`config.mk`:
```
export PLATFORM = ihp-sg13g2
export DESIGN_NAME = database_stage_unpacker
export DESIGN_NICKNAME = d
export VERILOG_FILES = /design/src/rtl/database_stage_pkg.sv /design/src/rtl/counter.sv /design/src/rtl/database_stage_unpacker.sv
export SDC_FILE = /design/constraint.sdc
export NUM_CORES = 1
export LEC_CHECK = 0
export BUFFER_PORTS_ARGS = -buffer_cell sg13g2_buf_2
export CAP_MARGIN = 20
export CORE_ASPECT_RATIO = 1.1
export CORE_MARGIN = 20
export CORE_UTILIZATION = 53
export CTS_CLUSTER_DIAMETER = 200
export DETAILED_ROUTE_END_ITERATION = 6
export GPL_TIMING_DRIVEN = 1
export HOLD_SLACK_MARGIN = 0.12
export PLACE_DENSITY = 0.79
export SKIP_CTS_REPAIR_TIMING = 1
export SLEW_MARGIN = 25
export SYNTH_ARGS = -nofsm -noshare
export SYNTH_HDL_FRONTEND = slang
export SYNTH_HIERARCHICAL = 1
export SYNTH_SLANG_ARGS = --single-unit
```
`constraint.sdc`:
```
create_clock -name clk -period 7 [get_ports clk]
set_input_delay 0.7 -clock clk [delete_from_list [all_inputs] [get_ports clk]]
set_output_delay 0.7 -clock clk [all_outputs]
set_load 0.1 [all_outputs]
```
`src/rtl/database_stage_pkg.sv`:
```
// Shared defaults and FSM state encoding for the database stage unpacker.
package database_stage_pkg;

  localparam int unsigned DEF_DATA_WIDTH               = 12;
  localparam int unsigned DEF_NUM_CLASSIFIERS_STAGE    = 10;
  localparam int unsigned DEF_NUM_PARAM_PER_CLASSIFIER = 19;
  localparam int unsigned DEF_NUM_STAGE_THRESHOLD      = 3;

  typedef enum logic [1:0] {
    COLLECT_PARAMS     = 2'd0,
    PRESENT_CLASSIFIER = 2'd1,
    COLLECT_THRESHOLD  = 2'd2,
    PRESENT_STAGE      = 2'd3
  } state_t;

endpackage

```
`src/rtl/counter.sv`:
```
// Wrapping up-counter with synchronous clear; rolls over to 0 after max_size.
module counter #(
  parameter int unsigned WIDTH    = 12,
  parameter int unsigned max_size = 9
) (
  input  logic             clk,
  input  logic             reset,
  input  logic             clear,
  input  logic             enable,
  output logic [WIDTH-1:0] count
);

  always_ff @(posedge clk or posedge reset) begin
    if (reset) begin
      count <= '0;
    end else if (clear) begin
      count <= '0;
    end else if (enable) begin
      count <= (count == WIDTH'(max_size)) ? '0 : count + WIDTH'(1);
    end
  end

endmodule

```
`src/rtl/database_stage_unpacker.sv`:
```
// Splits a serial database word stream into per-classifier records and stage thresholds.
// Optional framing check on the producer's end flags: DATABASE_STAGE_UNPACKER_CHECK_EN.
module database_stage_unpacker
  import database_stage_pkg::*;
#(
  parameter int unsigned DATA_WIDTH_12            = DEF_DATA_WIDTH,
  parameter int unsigned NUM_CLASSIFIERS_STAGE    = DEF_NUM_CLASSIFIERS_STAGE,
  parameter int unsigned NUM_PARAM_PER_CLASSIFIER = DEF_NUM_PARAM_PER_CLASSIFIER,
  parameter int unsigned NUM_STAGE_THRESHOLD      = DEF_NUM_STAGE_THRESHOLD
) (
  input  logic                                              clk,
  input  logic                                              reset,
  input  logic                                              i_valid,
  input  logic [DATA_WIDTH_12-1:0]                          i_data,
  input  logic                                              i_end_single_classifier,
  input  logic                                              i_end_database,
  output logic                                              o_ready,
  output logic                                              o_classifier_valid,
  input  logic                                              i_classifier_ready,
  output logic [NUM_PARAM_PER_CLASSIFIER*DATA_WIDTH_12-1:0] o_classifier_params,
  output logic [DATA_WIDTH_12-1:0]                          o_index_tree,
  output logic                                              o_stage_valid,
  input  logic                                              i_stage_ready,
  output logic [NUM_STAGE_THRESHOLD*DATA_WIDTH_12-1:0]      o_stage_threshold,
  output logic                                              o_error
);

  localparam int unsigned PIDX_W = $clog2(NUM_PARAM_PER_CLASSIFIER + 1);
  localparam int unsigned TIDX_W = $clog2(NUM_STAGE_THRESHOLD + 1);
  localparam logic [PIDX_W-1:0]        LAST_PARAM = PIDX_W'(NUM_PARAM_PER_CLASSIFIER - 1);
  localparam logic [TIDX_W-1:0]        LAST_THR   = TIDX_W'(NUM_STAGE_THRESHOLD - 1);
  localparam logic [DATA_WIDTH_12-1:0] LAST_TREE  = DATA_WIDTH_12'(NUM_CLASSIFIERS_STAGE - 1);

  state_t              state;
  logic [PIDX_W-1:0]   param_index;
  logic [TIDX_W-1:0]   thr_index;
  logic                accept;
  logic                cls_xfer;
  logic                stage_xfer;
  logic                tree_last;

  assign accept     = i_valid && o_ready;
  assign cls_xfer   = (state == PRESENT_CLASSIFIER) && i_classifier_ready;
  assign stage_xfer = (state == PRESENT_STAGE) && i_stage_ready;
  assign tree_last  = (o_index_tree == LAST_TREE);

  // Tree index advances per delivered record, cleared when the stage is handed off.
  counter #(
    .WIDTH    (DATA_WIDTH_12),
    .max_size (NUM_CLASSIFIERS_STAGE - 1)
  ) u_tree_counter (
    .clk    (clk),
    .reset  (reset),
    .clear  (stage_xfer),
    .enable (cls_xfer && !tree_last),
    .count  (o_index_tree)
  );

  always_ff @(posedge clk or posedge reset) begin
    if (reset) begin
      state               <= COLLECT_PARAMS;
      param_index         <= '0;
      thr_index           <= '0;
      o_ready             <= 1'b1;
      o_classifier_valid  <= 1'b0;
      o_stage_valid       <= 1'b0;
      o_classifier_params <= '0;
      o_stage_threshold   <= '0;
    end else begin
      case (state)
        COLLECT_PARAMS: begin
          if (accept) begin
            for (int k = 0; k < NUM_PARAM_PER_CLASSIFIER; k++) begin
              if (param_index == PIDX_W'(k)) begin
                o_classifier_params[k*DATA_WIDTH_12 +: DATA_WIDTH_12] <= i_data;
              end
            end
            param_index <= param_index + PIDX_W'(1);
            if (param_index == LAST_PARAM) begin
              state              <= PRESENT_CLASSIFIER;
              o_ready            <= 1'b0;
              o_classifier_valid <= 1'b1;
            end
          end
        end
        PRESENT_CLASSIFIER: begin
          if (i_classifier_ready) begin
            param_index        <= '0;
            o_ready            <= 1'b1;
            o_classifier_valid <= 1'b0;
            state              <= tree_last ? COLLECT_THRESHOLD : COLLECT_PARAMS;
          end
        end
        COLLECT_THRESHOLD: begin
          if (accept) begin
            for (int k = 0; k < NUM_STAGE_THRESHOLD; k++) begin
              if (thr_index == TIDX_W'(k)) begin
                o_stage_threshold[k*DATA_WIDTH_12 +: DATA_WIDTH_12] <= i_data;
              end
            end
            thr_index <= thr_index + TIDX_W'(1);
            if (thr_index == LAST_THR) begin
              state         <= PRESENT_STAGE;
              o_ready       <= 1'b0;
              o_stage_valid <= 1'b1;
            end
          end
        end
        PRESENT_STAGE: begin
          if (i_stage_ready) begin
            param_index   <= '0;
            thr_index     <= '0;
            o_ready       <= 1'b1;
            o_stage_valid <= 1'b0;
            state         <= COLLECT_PARAMS;
          end
        end
        default: state <= COLLECT_PARAMS;
      endcase
    end
  end

`ifdef DATABASE_STAGE_UNPACKER_CHECK_EN
  logic exp_end_cls;
  logic exp_end_db;

  assign exp_end_cls = (state == COLLECT_PARAMS) && (param_index == LAST_PARAM);
  assign exp_end_db  = (state == COLLECT_THRESHOLD) && (thr_index == LAST_THR);

  // Sticky: any accepted word whose end flags disagree with its position.
  always_ff @(posedge clk or posedge reset) begin
    if (reset) begin
      o_error <= 1'b0;
    end else if (accept && ((i_end_single_classifier != exp_end_cls) ||
                            (i_end_database != exp_end_db))) begin
      o_error <= 1'b1;
    end
  end
`else
  logic unused_end_flags;
  assign unused_end_flags = &{1'b0, i_end_single_classifier, i_end_database};
  assign o_error          = 1'b0;
`endif

endmodule

```
==> qor.yml <==
sta:
  slew_violations: 0
  drv_fanout: 0
  setup_tns_ns: 0
  tightestPinTransition_ns: 0.614
  timing.final.crit_period_ns: 2.06
  finClkSkew_ns: 0.00963
  setup_viol: 0
  rsz0062_at_grt: "false"
  hold_violations: 0
  fin_crit_sh: 0.295
  relSlewSlack: 0.755
  timing.fmax_mhz: 485
cells_and_area:
  finalInstanceArea_sq_um: 25800
  stdcell_count: 1154
  nFillCells: 1607
  fin_nets: 1171
  area_growth_pct: 22.6
  diodes: 0
  drive_gt1_frac: 0.307
clock_network:
  cts_max_level: 3
  clk_path_buf_depth: 3
  clock-sinks: 288
  cts_root_buf: "buf_8"
  clock_latency_ns: 0.31
  cts_tree: "built"
  cts_inserted_buffers: 45
  clkSlewWorstSetupHoldPaths_ns: 0.02
power_and_ir_drop:
  power_frac_seq: 0.530
  pwr-share-comb: 0.176
  power.density_nw_per_um2: 183
  power_leakage_uw: 1.03
  switchingPower_uw: 1190
  p_sw_frac: 0.252
  vdd_ir_drop_max_uv: 1860
  p_int_uw: 3540
  p_clk_frac: 0.294
synthesis:
  ys_seq_area_frac: 0.669
  ys_seq_elements: 288
  synth_cell_types: 32
  syn_area_sq_um: 21100
  yosys.area.top_type: "dfrbpq_1"
  syn_nets: 790
  yosysWarnings: 4
  postSynthAreaPerCell_sq_um: 27.3
  syn_inst: 771
  synth_top_area_frac: 0.669
  yosys-top-cells-area: "dfrbpq_1 67%, mux2_1 23%, buf_1 0.96%, nor2_1 0.83%, buf_4 0.76%"
route:
  viasPerCell: 6.26
  post_drt_wl_per_cell_um: 39.0
  vias: 7220
  drcViolationCount: 0
  dr.pass1.iters: 4
  ant_nets: 0
  wl_mm: 45.0
  drt-initial-drc-count: 292
die:
  dieArea_sq_um: 57300
  num_io_pins: 299
  coreArea_sq_um: 38700
  tapCellCount: 0
  die_h_um: 249
  fp-row-count: 54
  die_w_um: 230
  start_util: 0.545
worst_setup_path:
  cp-start-kind: "input pin"
  crit_type: "input pin to asynchronous set/reset pin"
  required_ns: 7.12
  reg2reg_setup_slack_ns: 5.22
  critPathCaptureType: "asynchronous set/reset pin"
  arrival_ns: 2.18
  crit_fanout: 8
global_route:
  grt_pass1_wl_mm: 64.8
  overflow: 0
  grt_max_degree: 9
  grt_pass1_vias: 7966
  antenna_found_initial: 0
  grtUsageTotal: 0.101
place:
  dp_hpwl_mm: 35.2
  dp.cells: 1105
  io_buffer_count: 295
  gp_congestion: 0.555
  placed_area_sq_um: 23800
job:
  maxCapViolCount: 0
worst_hold_path:
  holdCritPathClass: "flop to flop"
run_status:
  status: "finished, final reports clean"
==> power groups by stage <==
stage | combinational (uW) | sequential [uW] | clock, uW
finish | 831 | 2510 | 1390
global route | 864 | 2520 | 1460
CTS | 835 | 2510 | 1400
detailed placement | 835 | 2520 | 0
global placement | 825 | 2520 | 0
floorplan | 202 | 3000 | 0
==> path summary, 6_finish.rpt <==
kind / start / depth (start not counted) / end
worst max register to register: state[1]$_DFFE_PP0P_ / 5 / o_stage_threshold[15]$_DFFE_PP0P_
min in group asynchronous: reset / 2 / u_tree_counter/count[6]$_DFFE_PP0P_
worst max-delay path: reset / 7 / o_classifier_params[195]$_DFFE_PP0P_
worst min-delay path: o_stage_valid$_DFFE_PP0P_ / 2 / o_stage_valid$_DFFE_PP0P_
worst min register to register: o_stage_valid$_DFFE_PP0P_ / 2 / o_stage_valid$_DFFE_PP0P_
max in group clk: i_valid / 6 / o_stage_threshold[15]$_DFFE_PP0P_
==> metrics by stage <==
| step | hold slack, ns | utilization | total power (uW) | setup WS, ns |
|---|---|---|---|---|
| 6_report | 0.306 | 0.668 | 4730 | 4.94 |
| 4_1_cts | 0.310 | 0.668 | 4740 | 4.91 |
| 2_1_floorplan | 0.320 | - | 3200 | 1.43 |
| 3_3_place_gp | 0.293 | 0.615 | 3350 | 4.65 |
| 5_1_grt | 0.319 | 0.668 | 4840 | 4.82 |
| 3_5_place_dp | 0.301 | 0.615 | 3360 | 4.61 |
==> flip-flops by register name, summed over array words and instances, names as in the netlist <==
signal,cells
o_classifier_valid,1
o_classifier_params,228
u_tree_counter/count,12
o_stage_threshold,36
param_index,5
o_stage_valid,1
state,2
o_ready,1
thr_index,2
==> layer usage <==
layer,routed length [um],GRT usage,vias up
Metal5,0,0,-
Metal4,1090,0.00560,0
Metal3,21900,0.175,91
Metal1,-,-,3692
Metal2,22000,0.228,3437
==> cell usage after synthesis, drive strengths merged <==
cell type and count:
a21o 6, a21oi 6, a22oi 2, and3 2, buf 61, dfrbpq 288, inv 13, mux2 265
nand2 20, nand2b 4, nand3 9, nand4 9, nor2 27, nor2b 12, nor3 10, nor4 9
o21ai 10, or2 1, or3 1, or4 4, tielo 1, xnor2 8, xor2 3
==> critical path, cell delays in order <==
cell   delay (ns)
buf_2        0.06
inv_1        0.18
buf_1        0.25
buf_1        0.25
buf_1        0.25
buf_1        0.22
buf_1        0.26
==> final cells by class <==
class / instances / area (sq um) / share of cell area
multi-input combinational: 408 / 6220 / 0.241
inverter: 13 / 72.6 / 0.00281
clock buffer: 49 / 2030 / 0.0784
tie: 1 / 7.26 / 0.000281
sequential: 288 / 14100 / 0.546
timing repair buffer: 395 / 3400 / 0.132
==> cell families (layout without fill, tap and decap cells) <==
kind of cell	Yosys count	in the layout	synth area share
buffers and inverters	74	457	0.0353
other	1	1	0.000344
multiplexers	265	265	0.228
AO/OA/AOI/OAI	24	24	0.0115
XOR/XNOR	11	11	0.00758
AND/OR/NAND/NOR	108	108	0.0478
flip-flops	288	288	0.669
==> layout by cell type, fill, tap and decap left out, types with 6 or more instances in the layout <==
cell type | synthesis | routed
a21o_1 | 6 | 6
a21oi_1 | 6 | 6
buf_1 | 28 | 100
buf_16 | 1 | 40
buf_2 | 16 | 295
buf_8 | 5 | 9
dfrbpq_1 | 288 | 288
inv_1 | 12 | 12
mux2_1 | 265 | 265
nand2_1 | 20 | 20
nand3_1 | 9 | 9
nand4_1 | 9 | 9
nor2_1 | 24 | 24
nor2b_1 | 9 | 9
nor3_1 | 8 | 8
nor4_1 | 8 | 8
o21ai_1 | 10 | 10
xnor2_1 | 8 | 8
Power figures use the tool's default switching activity.
